<file path="config.mk">
export PLATFORM = asap7
export DESIGN_NAME = lsu_access_ctrl_flat
export DESIGN_NICKNAME = d
export VERILOG_FILES = /design/src/rtl/lsu_access_ctrl_pkg.sv /design/src/rtl/lsu_access_ctrl_if.sv /design/src/rtl/lsu_access_ctrl_load_align.sv /design/src/rtl/lsu_access_ctrl.sv /design/src/flat_wrapper.sv
export SDC_FILE = /design/constraint.sdc
export NUM_CORES = 1
export LEC_CHECK = 0
export BUFFER_PORTS_ARGS = -buffer_cell BUFx2_ASAP7_75t_R
export CAP_MARGIN = 20
export CORE_MARGIN = 1.2
export CORE_UTILIZATION = 30
export CORNER = WC
export CTS_CLUSTER_DIAMETER = 5
export DETAILED_ROUTE_END_ITERATION = 7
export PLACE_DENSITY = 0.49
export SLEW_MARGIN = 10
export SYNTH_ARGS = -nofsm -noshare
export SYNTH_HDL_FRONTEND = slang
export SYNTH_SLANG_ARGS = --single-unit
</file>
<file path="constraint.sdc">
# times in ps, capacitances in fF
create_clock -name clk -period 680 [get_ports clk]
set_clock_uncertainty 10 [all_clocks]
set_input_delay 170 -clock clk [delete_from_list [all_inputs] [get_ports clk]]
set_output_delay 170 -clock clk [all_outputs]
set_load 0.5 [all_outputs]
</file>
<file path="src/rtl/lsu_access_ctrl_pkg.sv">
// Shared types and constants for the load/store access controller.
package lsu_access_ctrl_pkg;

    // RV32 load width codes
    localparam logic [2:0] LOAD_BYTE   = 3'b000;
    localparam logic [2:0] LOAD_HALF   = 3'b001;
    localparam logic [2:0] LOAD_WORD   = 3'b010;
    localparam logic [2:0] LOAD_BYTE_U = 3'b100;
    localparam logic [2:0] LOAD_HALF_U = 3'b101;

    // RV32 store width codes
    localparam logic [2:0] STORE_BYTE  = 3'b000;
    localparam logic [2:0] STORE_HALF  = 3'b001;
    localparam logic [2:0] STORE_WORD  = 3'b010;

    typedef enum logic [2:0] {
        S_IDLE,
        S_LD1,
        S_LD2,
        S_ST,
        S_RSP
    } lsu_state_t;

    // Access size in bytes (1, 2 or 4) for a legal width code.
    function automatic logic [2:0] access_size(input logic [2:0] funct3);
        case (funct3[1:0])
            2'b00:   return 3'd1;
            2'b01:   return 3'd2;
            default: return 3'd4;
        endcase
    endfunction

    function automatic logic is_illegal(input logic we, input logic [2:0] funct3);
        if (we)
            return !(funct3 inside {STORE_BYTE, STORE_HALF, STORE_WORD});
        return !(funct3 inside {LOAD_BYTE, LOAD_HALF, LOAD_WORD, LOAD_BYTE_U, LOAD_HALF_U});
    endfunction

    // Bytes never straddle; halfwords need addr[0]=0; words need addr[1:0]=0.
    function automatic logic is_misaligned(input logic [2:0] funct3, input logic [1:0] offset);
        case (funct3[1:0])
            2'b01:   return offset[0];
            2'b10:   return offset != 2'b00;
            default: return 1'b0;
        endcase
    endfunction

endpackage

</file>
<file path="src/rtl/lsu_access_ctrl_if.sv">
// Request/response handshake between the execute stage and the LSU.
interface lsu_access_ctrl_if #(
    parameter int XLEN = 32
);
    logic            req_valid;
    logic            req_ready;
    logic            req_we;
    logic [2:0]      req_funct3;
    logic [XLEN-1:0] req_addr;
    logic [XLEN-1:0] req_wdata;
    logic            rsp_valid;
    logic [XLEN-1:0] rsp_rdata;
    logic            rsp_err;

    // Execute-stage side
    modport master (
        output req_valid, req_we, req_funct3, req_addr, req_wdata,
        input  req_ready, rsp_valid, rsp_rdata, rsp_err
    );

    // LSU side
    modport slave (
        input  req_valid, req_we, req_funct3, req_addr, req_wdata,
        output req_ready, rsp_valid, rsp_rdata, rsp_err
    );
endinterface

</file>
<file path="src/rtl/lsu_access_ctrl_load_align.sv">
// Load data merge: shifts the {hi,lo} word pair by the byte offset and
// sign/zero-extends to the requested width.
module lsu_load_align
    import lsu_access_ctrl_pkg::*;
#(
    parameter int XLEN = 32
) (
    input  logic [XLEN-1:0] lo,
    input  logic [XLEN-1:0] hi,
    input  logic [1:0]      offset,
    input  logic [2:0]      funct3,
    output logic [XLEN-1:0] data
);

    logic [XLEN-1:0] shifted;

    // Byte-shift the merged pair and extend the selected low bits
    always_comb begin
        shifted = XLEN'({hi, lo} >> {offset, 3'b000});
        case (funct3)
            LOAD_BYTE:   data = {{(XLEN-8){shifted[7]}}, shifted[7:0]};
            LOAD_HALF:   data = {{(XLEN-16){shifted[15]}}, shifted[15:0]};
            LOAD_BYTE_U: data = {{(XLEN-8){1'b0}}, shifted[7:0]};
            LOAD_HALF_U: data = {{(XLEN-16){1'b0}}, shifted[15:0]};
            default:     data = shifted;
        endcase
    end

endmodule

</file>
<file path="src/rtl/lsu_access_ctrl.sv">
// Load/store sequencer between execute stage and data memory. Splits
// misaligned accesses into aligned memory cycles (two word reads for loads,
// per-byte writes for stores) and returns one response per request.
// Optional: define LSU_MISALIGN_TRAP_EN to reject misaligned requests with
// rsp_err instead of splitting them.
module lsu_access_ctrl
    import lsu_access_ctrl_pkg::*;
#(
    parameter int XLEN = 32
) (
    input  logic              clk,
    input  logic              reset,
    lsu_access_ctrl_if.slave  bus,
    output logic              mem_we,
    output logic [2:0]        mem_funct3,
    output logic [XLEN-1:0]   mem_addr,
    output logic [XLEN-1:0]   mem_wd,
    input  logic [XLEN-1:0]   mem_rd
);

    lsu_state_t      state;
    lsu_state_t      state_next;

    logic            r_we;
    logic [2:0]      r_funct3;
    logic [XLEN-1:0] r_addr;
    logic [XLEN-1:0] r_wdata;
    logic [XLEN-1:0] lo;
    logic [XLEN-1:0] hi;
    logic [1:0]      cnt;

    logic            accept;
    logic            in_err;
    logic            r_misal;
    logic            r_err;
    logic [1:0]      st_last_idx;
    logic            st_last;
    logic [XLEN-1:0] load_data;

    assign accept  = bus.req_valid && bus.req_ready;
    assign r_misal = is_misaligned(r_funct3, r_addr[1:0]);

`ifdef LSU_MISALIGN_TRAP_EN
    assign in_err = is_illegal(bus.req_we, bus.req_funct3)
                 || is_misaligned(bus.req_funct3, bus.req_addr[1:0]);
    assign r_err  = is_illegal(r_we, r_funct3) || r_misal;
`else
    assign in_err = is_illegal(bus.req_we, bus.req_funct3);
    assign r_err  = is_illegal(r_we, r_funct3);
`endif

    // Aligned stores take one cycle; split stores run bytes 0..N-1
    assign st_last_idx = 2'(access_size(r_funct3) - 3'd1);
    assign st_last     = !r_misal || (cnt == st_last_idx);

    lsu_load_align #(.XLEN(XLEN)) u_align (
        .lo     (lo),
        .hi     (hi),
        .offset (r_addr[1:0]),
        .funct3 (r_funct3),
        .data   (load_data)
    );

    // State register
    always_ff @(posedge clk) begin
        if (reset)
            state <= S_IDLE;
        else
            state <= state_next;
    end

    // Request latch, read-word capture and store byte counter
    always_ff @(posedge clk) begin
        if (reset) begin
            r_we     <= 1'b0;
            r_funct3 <= '0;
            r_addr   <= '0;
            r_wdata  <= '0;
            lo       <= '0;
            hi       <= '0;
            cnt      <= '0;
        end else begin
            if (accept) begin
                r_we     <= bus.req_we;
                r_funct3 <= bus.req_funct3;
                r_addr   <= bus.req_addr;
                r_wdata  <= bus.req_wdata;
                cnt      <= '0;
            end
            if (state == S_LD1)
                lo <= mem_rd;
            if (state == S_LD2)
                hi <= mem_rd;
            if (state == S_ST && !st_last)
                cnt <= cnt + 2'd1;
        end
    end

    // Next-state selection
    always_comb begin
        state_next = state;
        case (state)
            S_IDLE: begin
                if (accept) begin
                    if (in_err)
                        state_next = S_RSP;
                    else if (bus.req_we)
                        state_next = S_ST;
                    else
                        state_next = S_LD1;
                end
            end
            S_LD1:   state_next = r_misal ? S_LD2 : S_RSP;
            S_LD2:   state_next = S_RSP;
            S_ST:    state_next = st_last ? S_RSP : S_ST;
            S_RSP:   state_next = S_IDLE;
            default: state_next = S_IDLE;
        endcase
    end

    // Memory port and response outputs; everything idles at zero
    always_comb begin
        bus.req_ready = (state == S_IDLE);
        bus.rsp_valid = (state == S_RSP);
        bus.rsp_err   = 1'b0;
        bus.rsp_rdata = '0;
        mem_we        = 1'b0;
        mem_funct3    = '0;
        mem_addr      = '0;
        mem_wd        = '0;
        case (state)
            S_LD1: begin
                // loads always fetch the whole containing word
                mem_funct3 = LOAD_WORD;
                mem_addr   = {r_addr[XLEN-1:2], 2'b00};
            end
            S_LD2: begin
                mem_funct3 = LOAD_WORD;
                mem_addr   = {r_addr[XLEN-1:2], 2'b00} + XLEN'(4);
            end
            S_ST: begin
                mem_we = !reset;
                if (r_misal) begin
                    mem_funct3 = STORE_BYTE;
                    mem_addr   = r_addr + XLEN'(cnt);
                    mem_wd     = {{(XLEN-8){1'b0}}, r_wdata[{cnt, 3'b000} +: 8]};
                end else begin
                    mem_funct3 = r_funct3;
                    mem_addr   = r_addr;
                    mem_wd     = r_wdata;
                end
            end
            S_RSP: begin
                bus.rsp_err   = r_err;
                bus.rsp_rdata = (r_we || r_err) ? '0 : load_data;
            end
            default: ;
        endcase
    end

endmodule
</file>
<file path="src/flat_wrapper.sv">
// flat-port wrapper written by rule: the top's interface ports become plain ports
module lsu_access_ctrl_flat import lsu_access_ctrl_pkg::*;
#(
    parameter int XLEN = 32
)
  (clk, reset, mem_we, mem_funct3, mem_addr, mem_wd, mem_rd, bus_req_valid, bus_req_we, bus_req_funct3, bus_req_addr, bus_req_wdata, bus_req_ready, bus_rsp_valid, bus_rsp_rdata, bus_rsp_err);
  lsu_access_ctrl_if #(.XLEN(XLEN)) bus_i ();
  input  logic clk;
  input  logic reset;
  output logic mem_we;
  output logic [2:0] mem_funct3;
  output logic [XLEN-1:0] mem_addr;
  output logic [XLEN-1:0] mem_wd;
  input  logic [XLEN-1:0] mem_rd;
  input wire logic [$bits(bus_i.req_valid)-1:0] bus_req_valid;
  input wire logic [$bits(bus_i.req_we)-1:0] bus_req_we;
  input wire logic [$bits(bus_i.req_funct3)-1:0] bus_req_funct3;
  input wire logic [$bits(bus_i.req_addr)-1:0] bus_req_addr;
  input wire logic [$bits(bus_i.req_wdata)-1:0] bus_req_wdata;
  output wire logic [$bits(bus_i.req_ready)-1:0] bus_req_ready;
  output wire logic [$bits(bus_i.rsp_valid)-1:0] bus_rsp_valid;
  output wire logic [$bits(bus_i.rsp_rdata)-1:0] bus_rsp_rdata;
  output wire logic [$bits(bus_i.rsp_err)-1:0] bus_rsp_err;
  assign bus_i.req_valid = bus_req_valid;
  assign bus_i.req_we = bus_req_we;
  assign bus_i.req_funct3 = bus_req_funct3;
  assign bus_i.req_addr = bus_req_addr;
  assign bus_i.req_wdata = bus_req_wdata;
  assign bus_req_ready = bus_i.req_ready;
  assign bus_rsp_valid = bus_i.rsp_valid;
  assign bus_rsp_rdata = bus_i.rsp_rdata;
  assign bus_rsp_err = bus_i.rsp_err;
  lsu_access_ctrl #(.XLEN(XLEN)) u_core (.clk(clk), .reset(reset), .bus(bus_i), .mem_we(mem_we), .mem_funct3(mem_funct3), .mem_addr(mem_addr), .mem_wd(mem_wd), .mem_rd(mem_rd));
endmodule
</file>
==> summary.md, run 1 <==
| Metric | Value |
|---|---|
| Vias in the first global route | 9,500 |
| M4 Resource Use GR | 0.0410 |
| # IOs | 206 |
| CP Launch Type | flop |
| Setup violations, final | 96 |
| Initial core utilization | 0.305 |
| Synth area leader | DFFHQNx1 |
| Die area | 526 um^2 |
| Net Sw Frac | 0.313 |
| Clock Tree Buf Depth | 2 |
| M3 wire len | 1710 um |
| M4 wire len | 393 um |
| CTS tree | done |
| CP Class | reg -> out |
| # diodes | 0 |
| Achievable frequency | around 1.3 GHz |
| Grt M2 use | 0.186 |
| CTS HTree Levels | 4 |
| Endpoint type of the worst setup path | output pin |
| Crit-path slowest cell | DFFHQNx3 |
| Vias/cell | 7.57 |
| Routed M2 length | 1480 um |
| Synthesized area | 127 um^2 |
| Most common cell after layout, fill and taps aside | OA211x2 |
| Cell count after synthesis | 1,104 |
| Int Power | 0.394 mW |
| WP data required | 500 ps |
| Synthesized Nets | 1,208 |
| Pre-Repair DR Iteration Count | 4 |
| DR WL/cell | 2.74 um |
| Unrepaired setup endpoints after global routing | yes |
| Final Util | 0.359 |
| Worst path max stage delay | 132 ps |
| Area growth, synth to finish | 17.5% |
| Iteration-0 DRC Markers | 287 |
| Max-Slew Margin vs Limit | 0.275 |
| PnR Total Power | 0.577 mW |
| Fill count | 2,079 |
| Pwr/cell area | 3880 nW/um^2 |
| Sw Pwr | 0.180 mW |
| Total number of vias | 10,400 |
| Status | finished with violations |
| Clock power share | 0.315 |
| Dpl hpwl | 2680 um |
| Core ar. | 414 um^2 |
| Gpl congestion | 0.560 |
| Maxcap violations | 0 |
| Synthesis-stage register bit count | 129 |
| Post-Layout Cell Count | 1,367 |
| GRT Total Usage | 0.0838 |
| P_leak | 2230 nW |
| Period utilization | 1.15 |
| Warning count from the yosys run | 1 |
| Async set or reset register ratio after synthesis | 0 |
| Proportion of layout cells with a drive suffix above 1 | 0.574 |
| Syn Area/Cell | ~0.11 um^2 |
| Nets | 1,308 |
| Failing checks | negative setup slack |
| Reg power frac | 0.386 |
| DP Area | 134 um^2 |
| Worst hold slack | ~62 ps |
| Hold Crit Class | in -> reg |
| WP data arrival | 602 ps |
| Post-route setup TNS | -6063 ps |
| Grt ovf | 0 |
| Combinational share of power | 0.299 |
| Post-synth cell types | 31 |
| First-pass GRT wire length | between 5000 and 6000 um |
| CTS Hold Bufs | 0 |
| Worst-path clk slew | 24 ps |
| GR peak layer | M2 |
| Worst IR Drop VDD | 0.00140 V |
| Final WS setup | -102 ps |
| Clock sinks | 129 |
| I/O Buffers | 205 |
| Number of routed nets with antenna violations | 0 |
| Measured slew at the worst slew-check pin | 232 ps |
| Routed wire length | about 3700 um |
| Most frequent cells in the layout | OA211x2, BUFx2, NAND2x1 |
| Worst-path cell chain | AO21x1, OR2x2, AO21x2, OA21x2, BUFx6f, OR4x1, NAND2x1, BUFx3 |
| CTS Buf Count | 17 |
| Dpl cells | 1,289 |
| DRC Markers | 0 |
| Hold Vio Cnt, Final | 0 |
| Largest net degree at the start of global routing | 64 |
| Max FO, Critical Path | 5 |
| Design Area, Final | 149 um^2 |
| Clock Root Buffer | BUFx4 |
| Period minus WS final | a little under 800 ps |
| Grt M3 use | 0.157 |
| Num rows | 75 |
| Register area share after synthesis | 0.297 |
| Main synth FF type | DFFHQNx1 |
| Final Max Tran Viols | 0 |
| DIE HEIGHT | between 20 and 25 um |
| Pre-CTS setup slack | 22.7 ps |
| Post-synth top area share | 0.297 |
| Die width | ~23 um |
| Synth top area cells | DFFHQNx1, OA211x2, BUFx2, NAND2x1, OA21x2 |
| Clock latency on the worst-skew pair | 127 ps |
-- final cells by class --
class                      instances  area (um^2)  area share
clock buffer                      20         3.81      0.0256
clock inverter                    12         1.79      0.0121
inverter                          77         3.53      0.0237
multi-input combinational        671         70.0       0.471
sequential                       129         37.7       0.253
tap                              150         4.37      0.0294
timing repair buffer             308         27.5       0.185
-- power by group through the flow --
stage	Clock (mW)	Sequential, mW	Combinational, mW
after floorplan	0	0.226	0.140
after global placement	0	0.228	0.156
after detailed placement	0	0.228	0.156
after CTS	0.184	0.222	0.169
after global routing	0.191	0.224	0.182
final	0.182	0.223	0.173
-- flip-flops by register name, summed over array words and instances (netlist names) --
| register | count |
|---|---|
| u_core.cnt | 2 |
| u_core.hi | 24 |
| u_core.lo | 32 |
| u_core.r_addr | 32 |
| u_core.r_funct3 | 3 |
| u_core.r_wdata | 32 |
| u_core.r_we | 1 |
| u_core.state | 3 |
-- path summary, 6_finish.rpt --
kind	cells past startpoint	slack [ps]	end	from
worst min-delay path	2	62	u_core.cnt[0]	reset
worst min register to register	2	115	u_core.hi[23]	u_core.hi[23]
worst max-delay path	8	-102	mem_addr[31]	u_core.r_addr[1]
worst max register to register	6	207	u_core.r_addr[25]	u_core.state[2]
-- cell usage after synthesis (11+ instances only) --
cell	n
BUFx2	222
OA211x2	204
NAND2x1	136
DFFHQNx1	129
OA21x2	79
INVx1	77
AO21x1	62
NOR2x1	37
OR2x2	22
OAI21x1	21
AND3x1	18
OR3x1	18
AOI21x1	15
OR4x1	13
AND2x2	11
-- timing repair --
action / 4_1_cts / 5_1_grt
setup endpoints to repair: 99 / 100
setup buffers: 33 / 6
gates cloned: 6 / 2
hold endpoints to repair: 0 / 0
resized for setup: 168 / 47
pin swaps: 33 / 40
-- metal layers --
layer | vias up | part of all wire
M1 | 3947 | -
M2 | 5693 | 0.39
M3 | 587 | 0.46
M4 | 126 | 0.11
M5 | 2 | 0.042
M6 | 0 | 0
M7 | - | 0
-- cell families after synthesis --
logic type               synth area share
flip-flops                          0.297
buffers and inverters               0.160
AND/OR/NAND/NOR                     0.192
AO/OA/AOI/OAI                       0.350
adder cells (fa/ha/maj)           0.00161
-- critical path: cells and delay by family, from the launching register on --
family / cells / cell delay (ps)
simple gates: 3 / 121
buf+inv: 2 / 66
flops: 1 / 132
compound gates: 3 / 154
(Power assumes the default switching activity.)
==> inputs of run 2 (changes only) <==
Settings changed: CORE_ASPECT_RATIO set to 0.5.
==> summary.md, run 2 (synthesized netlist as in run 1, its figures left out) <==
| Metric | Value |
|---|---|
| Vias/cell | 7.68 (was 7.57) |
| First-pass GRT wire length | 5290 um (was 5470 um) |
| Hold Crit Class | in -> reg (unchanged) |
| Measured slew at the worst slew-check pin | 339 ps (was 232 ps) |
| Number of routed nets with antenna violations | 0 (unchanged) |
| M3 wire len | 1820 um (was 1710 um) |
| Status | finished with violations (unchanged) |
| P_leak | 2330 nW (was 2230 nW) |
| Maxcap violations | 0 (unchanged) |
| DR WL/cell | 2.68 um (was 2.74 um) |
| Die area | 532 um^2 (was 526 um^2) |
| Failing checks | max-slew violations, negative setup slack (was negative setup slack) |
| Worst hold slack | 75.5 ps (was 62.0 ps) |
| Period minus WS final | 768 ps (was 782 ps) |
| Setup violations, final | 81 (was 96) |
| Iteration-0 DRC Markers | 247 (was 287) |
| CTS Hold Bufs | 0 (unchanged) |
| Area growth, synth to finish | 19.9% (was 17.5%) |
| Most common cell after layout, fill and taps aside | OA211x2 (unchanged) |
| Period utilization | 1.13 (was 1.15) |
| Max FO, Critical Path | 8 (was 5) |
| Final WS setup | -87.5 ps (was -102 ps) |
| # IOs | 206 (unchanged) |
| DP Area | 133 um^2 (was 134 um^2) |
| Clock Tree Buf Depth | 2 (unchanged) |
| Unrepaired setup endpoints after global routing | yes (unchanged) |
| Dpl hpwl | 2500 um (was 2680 um) |
| CTS Buf Count | 17 (unchanged) |
| Critical path startpoint | u_core.r_addr[8] (was u_core.r_addr[1]) |
| Most frequent cells in the layout | OA211x2, BUFx2, NAND2x1 (unchanged) |
| R2r startpoint | u_core.state[1] (was u_core.state[2]) |
| Clock latency on the worst-skew pair | 113 ps (was 127 ps) |
| Internal reg-to-reg setup slack | 136 ps (was 207 ps) |
| Endpoint type of the worst setup path | output pin (unchanged) |
| Top Registers | u_core.lo (32), u_core.r_addr (32), u_core.r_wdata (32) (unchanged) |
| Routed wire length | 3630 um (was 3740 um) |
| Grt ovf | 0 (unchanged) |
| Final Util | 0.366 (was 0.359) |
| Total number of vias | 10,400 (about the same) |
| Fill count | 2,065 (was 2,079) |
| GRT Total Usage | 0.0796 (was 0.0838) |
| Achievable frequency | 1.30 GHz (was 1.28 GHz) |
| Post-route setup TNS | -4097 ps (was -6063 ps) |
| Pwr/cell area | 4500 nW/um^2 (was 3880 nW/um^2) |
| CP Launch Type | flop (unchanged) |
| Worst IR Drop VDD | 0.00229 V (was 0.00140 V) |
| Worst-path clk slew | 19 ps (was 24 ps) |
| Max-Slew Margin vs Limit | -0.0604 (was 0.275) |
| CTS tree | done (unchanged) |
| WP data arrival | 588 ps (was 602 ps) |
| Pre-Repair DR Iteration Count | 4 (unchanged) |
| Die width | 31.4 um (was 22.9 um) |
| Proportion of layout cells with a drive suffix above 1 | 0.577 (was 0.574) |
| WP data required | 500 ps (about the same) |
| Nets | 1,313 (was 1,308) |
| Largest net degree at the start of global routing | 126 (was 64) |
| CP Class | reg -> out (unchanged) |
| Hold_sp | reset (unchanged) |
| Clock Root Buffer | BUFx8 (was BUFx4) |
| Gpl congestion | 0.569 (was 0.560) |
| I/O Buffers | 205 (unchanged) |
| Num rows | 53 (was 75) |
| # diodes | 0 (unchanged) |
| Hold Vio Cnt, Final | 0 (unchanged) |
| Final Max Tran Viols | 28 (was 0) |
| M4 wire len | 216 um (was 393 um) |
| Clock sinks | 129 (unchanged) |
| Design Area, Final | 152 um^2 (was 149 um^2) |
| Vias in the first global route | 9,840 (was 9,500) |
| CTS HTree Levels | 4 (unchanged) |
| Initial core utilization | 0.305 (about the same) |
| Routed M2 length | 1380 um (was 1480 um) |
| Core ar. | 415 um^2 (was 414 um^2) |
| DRC Markers | 0 (unchanged) |
| DIE HEIGHT | 16.9 um (was 22.9 um) |
-- run 2: cell count changes in the layout (fill, tap and decap cells not counted), sizes merged --
cell,previous run,this run
BUF,328,343
INV,86,79
CKINVDC,3,0
-- run 2: worst max-delay path, cell delays in order, from the launching register on --
cell and delay, ps:
DFFHQNx1 79, OR5x1 83, OR4x2 87, OR4x1 71, OR2x2 44, AO21x1 35, AO32x1 46, BUFx3 27
-- run 2: power by group --
part           switching (mW)  internal, mW
logic                  0.0827        0.0931
clock network          0.0850         0.197
registers              0.0162         0.206
total                   0.184         0.496
-- run 2: repair_timing --
action	4_1_cts	5_1_grt
setup endpoints to repair	100	98
resized for setup	166	66
pin swaps	55	15
gates cloned	5	5
setup buffers	33	13
-- run 2: path summary, 6_finish.rpt --
| path | endpoint | cells past startpoint |
|---|---|---|
| max | mem_addr[21] | 7 |
| max reg2reg | u_core.state[2] | 7 |
| min reg2reg | u_core.state[2] | 1 |
| min | u_core.cnt[0] | 2 |
-- run 2: through the flow --
| step | worst slack [ps] | instances | power, mW |
|---|---|---|---|
| finish | -87.5 | 1355 | 0.683 |
| global route | -109 | 1355 | 0.703 |
| CTS | -92.3 | 1343 | 0.678 |
| detailed placement | 17.3 | 1273 | 0.383 |
| global placement | 20.8 | 1273 | 0.382 |
| floorplan | 4.00 | 1104 | 0.366 |
-- run 2: routing by layer --
metal | vias to the layer above | part of all wire | global-route usage
M6 | 0 | 0 | 0
M2 | 5718 | 0.38 | 0.166
M7 | - | 0 | 0
M5 | 0 | 0.059 | 0.0309
M4 | 208 | 0.060 | 0.0221
M3 | 523 | 0.50 | 0.167
M1 | 3957 | - | -
-- run 2: layout make-up --
type | count | area [um^2] | area share
Inverter | 77 | 3.56 | 0.0235
Multi-Input combinational cell | 671 | 70.3 | 0.464
Timing Repair Buffer | 313 | 28.1 | 0.185
Clock inverter | 2 | 0.175 | 0.00115
Tap cell | 133 | 3.88 | 0.0256
Clock buffer | 30 | 8.05 | 0.0531
Sequential cell | 129 | 37.7 | 0.248
==> inputs of run 3 (changes only) <==
Settings changed: ABC_AREA set to 1.
==> summary.md, run 3 <==
| Metric | Value |
|---|---|
| Most common cell after layout, fill and taps aside | BUFx2 (was OA211x2) |
| Async set or reset register ratio after synthesis | 0 (unchanged) |
| DR WL/cell | 2.57 um (was 2.68 um) |
| Synthesized Nets | 1,266 (was 1,208) |
| Total number of vias | 10,800 (was 10,400) |
| Warning count from the yosys run | 1 (unchanged) |
| Gpl congestion | 0.571 (was 0.569) |
| Post-Layout Cell Count | 1,493 (was 1,355) |
| Area growth, synth to finish | 25.1% (was 19.9%) |
| Nets | 1,448 (was 1,313) |
| Die area | 553 um^2 (was 532 um^2) |
| Worst-path clk slew | 19 ps (about the same) |
| Failing checks | negative setup slack (was max-slew violations, negative setup slack) |
| WP data arrival | 548 ps (was 588 ps) |
| Synth top area cells | DFFHQNx1, NAND2x1, AO21x1, OA21x2, BUFx2 (was DFFHQNx1, OA211x2, BUFx2, NAND2x1, OA21x2) |
| Final WS setup | -47.9 ps (was -87.5 ps) |
| Largest net degree at the start of global routing | 111 (was 126) |
| Grt ovf | 0 (unchanged) |
| CTS tree | done (unchanged) |
| Post-synthesis adder-cell area fraction | 0.00154 (was 0.00161) |
| Post-synth cell types | 34 (was 31) |
| Die width | 32.1 um (was 31.4 um) |
| Clock latency on the worst-skew pair | 116 ps (was 113 ps) |
| Worst hold slack | 67.4 ps (was 75.5 ps) |
| Cell count after synthesis | 1,162 (was 1,104) |
| Synth area leader | DFFHQNx1 (unchanged) |
| Period utilization | 1.07 (was 1.13) |
| Num rows | 54 (was 53) |
| Most frequent cells in the layout | BUFx2, NAND2x1, AO21x1 (was OA211x2, BUFx2, NAND2x1) |
| Main synth FF type | DFFHQNx1 (unchanged) |
| Status | finished with violations (unchanged) |
| WP data required | 500 ps (about the same) |
| Number of routed nets with antenna violations | 0 (unchanged) |
| Vias in the first global route | 10,200 (was 9,840) |
| Achievable frequency | 1.37 GHz (was 1.30 GHz) |
| Max-Slew Margin vs Limit | 0.227 (was -0.0604) |
| Measured slew at the worst slew-check pin | 247 ps (was 339 ps) |
| Max FO, Critical Path | 8 (unchanged) |
| Syn Area/Cell | 0.114 um^2 (was 0.115 um^2) |
| CTS HTree Levels | 4 (unchanged) |
| Core ar. | 432 um^2 (was 415 um^2) |
| Synthesized area | 132 um^2 (was 127 um^2) |
| Register area share after synthesis | 0.284 (was 0.297) |
| CTS Hold Bufs | 0 (unchanged) |
| Xor/xnor cell area share of the yosys netlist | 0.00364 (was 0) |
| Hold Crit Class | reg -> reg (was in -> reg) |
| Synthesis-stage register bit count | 129 (unchanged) |
| DRC Markers | 0 (unchanged) |
| Post-synthesis compound-gate area fraction | 0.344 (was 0.350) |
| Dpl cells | 1,384 (was 1,273) |
| Maxcap violations | 0 (unchanged) |
| Top Registers | u_core.lo (32), u_core.r_addr (32), u_core.r_wdata (32) (unchanged) |
| # diodes | 0 (unchanged) |
| Post-synth top area share | 0.284 (was 0.297) |
| Endpoint type of the worst setup path | output pin (unchanged) |
| Post-synth top cells | NAND2x1, AO21x1, BUFx2 (was BUFx2, OA211x2, NAND2x1) |
| CP Launch Type | flop (unchanged) |
| Dpl hpwl | 2690 um (was 2500 um) |
| Setup violations, final | 86 (was 81) |
| Initial core utilization | 0.306 (was 0.305) |
| Iteration-0 DRC Markers | 166 (was 247) |
| Vias/cell | 7.23 (was 7.68) |
| # IOs | 206 (unchanged) |
| Clock sinks | 129 (unchanged) |
| Hold Vio Cnt, Final | 0 (unchanged) |
| Largest family of logic cells by synthesized area | compound AO/OA/AOI/OAI gates (unchanged) |
| Count leader, synth | NAND2x1 (was BUFx2) |
| Pre-Repair DR Iteration Count | 3 (was 4) |
| Post-route setup TNS | -1910 ps (was -4097 ps) |
| Clock Root Buffer | BUFx8 (unchanged) |
| I/O Buffers | 205 (unchanged) |
| GRT Total Usage | 0.0824 (was 0.0796) |
| Pwr/cell area | 3970 nW/um^2 (was 4500 nW/um^2) |
| Routed wire length | 3830 um (was 3630 um) |
| P_leak | 2420 nW (was 2330 nW) |
| Final Max Tran Viols | 0 (was 28) |
| Proportion of layout cells with a drive suffix above 1 | 0.478 (was 0.577) |
| DIE HEIGHT | 17.2 um (was 16.9 um) |
| Final Util | 0.383 (was 0.366) |
| Clock Tree Buf Depth | 2 (unchanged) |
| Worst IR Drop VDD | 0.00198 V (was 0.00229 V) |
| Unrepaired setup endpoints after global routing | yes (unchanged) |
| First-pass GRT wire length | 5720 um (was 5290 um) |
| Period minus WS final | 728 ps (was 768 ps) |
| CP Class | reg -> out (unchanged) |
| Simple-Gate Fraction of Synth Area | 0.246 (was 0.192) |
| CTS Buf Count | 17 (unchanged) |
-- run 3: changes by cell type in the layout (fill, tap and decap cells not counted), sizes merged, moves of 23 or more --
| cell | before | now |
|---|---|---|
| OA211 | 204 | 74 |
| AOI21 | 15 | 78 |
| OR2 | 24 | 1 |
| NAND2 | 136 | 190 |
| NOR2 | 37 | 102 |
| OA21 | 79 | 102 |
| AO21 | 62 | 131 |
-- run 3: area by class of cell --
type,instances,area [um^2]
Clock buffer,27,7.07
Clock inverter,5,0.408
Fill cell,2244,267
Inverter,80,4.08
Multi-Input combinational cell,795,82.6
Sequential cell,129,37.6
Tap cell,136,3.97
Timing Repair Buffer,319,29.5
Timing Repair inverter,2,0.190
-- run 3: power breakdown --
part	internal (mW)	switching [mW]
sequential	0.204	0.0207
combinational	0.0856	0.0843
clock	0.174	0.0866
-- run 3: final timing paths --
path         depth (start not counted)  slack [ps]                 end        startpoint
min                                  1          67        u_core.lo[6]      u_core.lo[6]
min reg2reg                          1          67        u_core.lo[6]      u_core.lo[6]
max reg2reg                          7         141  u_core.r_wdata[13]   u_core.state[2]
max                                  9         -48        mem_addr[27]  u_core.r_addr[0]
-- run 3: cell families after synthesis --
family                   count (synthesis)
AO/OA/AOI/OAI                          433
adder cells (fa/ha/maj)                  1
flip-flops                             129
XOR/XNOR                                 3
buffers and inverters                  238
AND/OR/NAND/NOR                        358
-- run 3: critical path, cell delays in order (launching register included) --
cell	delay [ps]
DFFHQNx2	106
BUFx6f	40
BUFx16f	35
OAI21x1	27
NAND3x2	31
AOI21x1	40
BUFx2	56
NOR2x1	21
AO21x1	42
BUFx2	31
-- run 3: what timing repair did --
item                                    CTS  global route
pin swaps                                30            30
gates resized for setup                 209            56
setup buffers                            51            12
endpoints found under the setup margin   99            99
cloned                                   13             3
-- run 3: per-layer routing --
| layer | GRT usage | routed length, um |
|---|---|---|
| M3 | 0.177 | 1970 |
| M4 | 0.0194 | 219 |
| M5 | 0.0312 | 219 |
| M7 | 0 | 0 |
| M2 | 0.171 | 1430 |
| M6 | 0 | 0 |
-- run 3: metrics by stage --
| stage | total power, mW | setup slack (ps) | instance area, um^2 |
|---|---|---|---|
| floorplan | 0.363 | 0.559 | 133 |
| global placement | 0.378 | 7.26 | 143 |
| detailed placement | 0.379 | -2.55 | 143 |
| CTS | 0.655 | -50.7 | 162 |
| global route | 0.676 | -65.5 | 165 |
| finish | 0.657 | -47.9 | 165 |
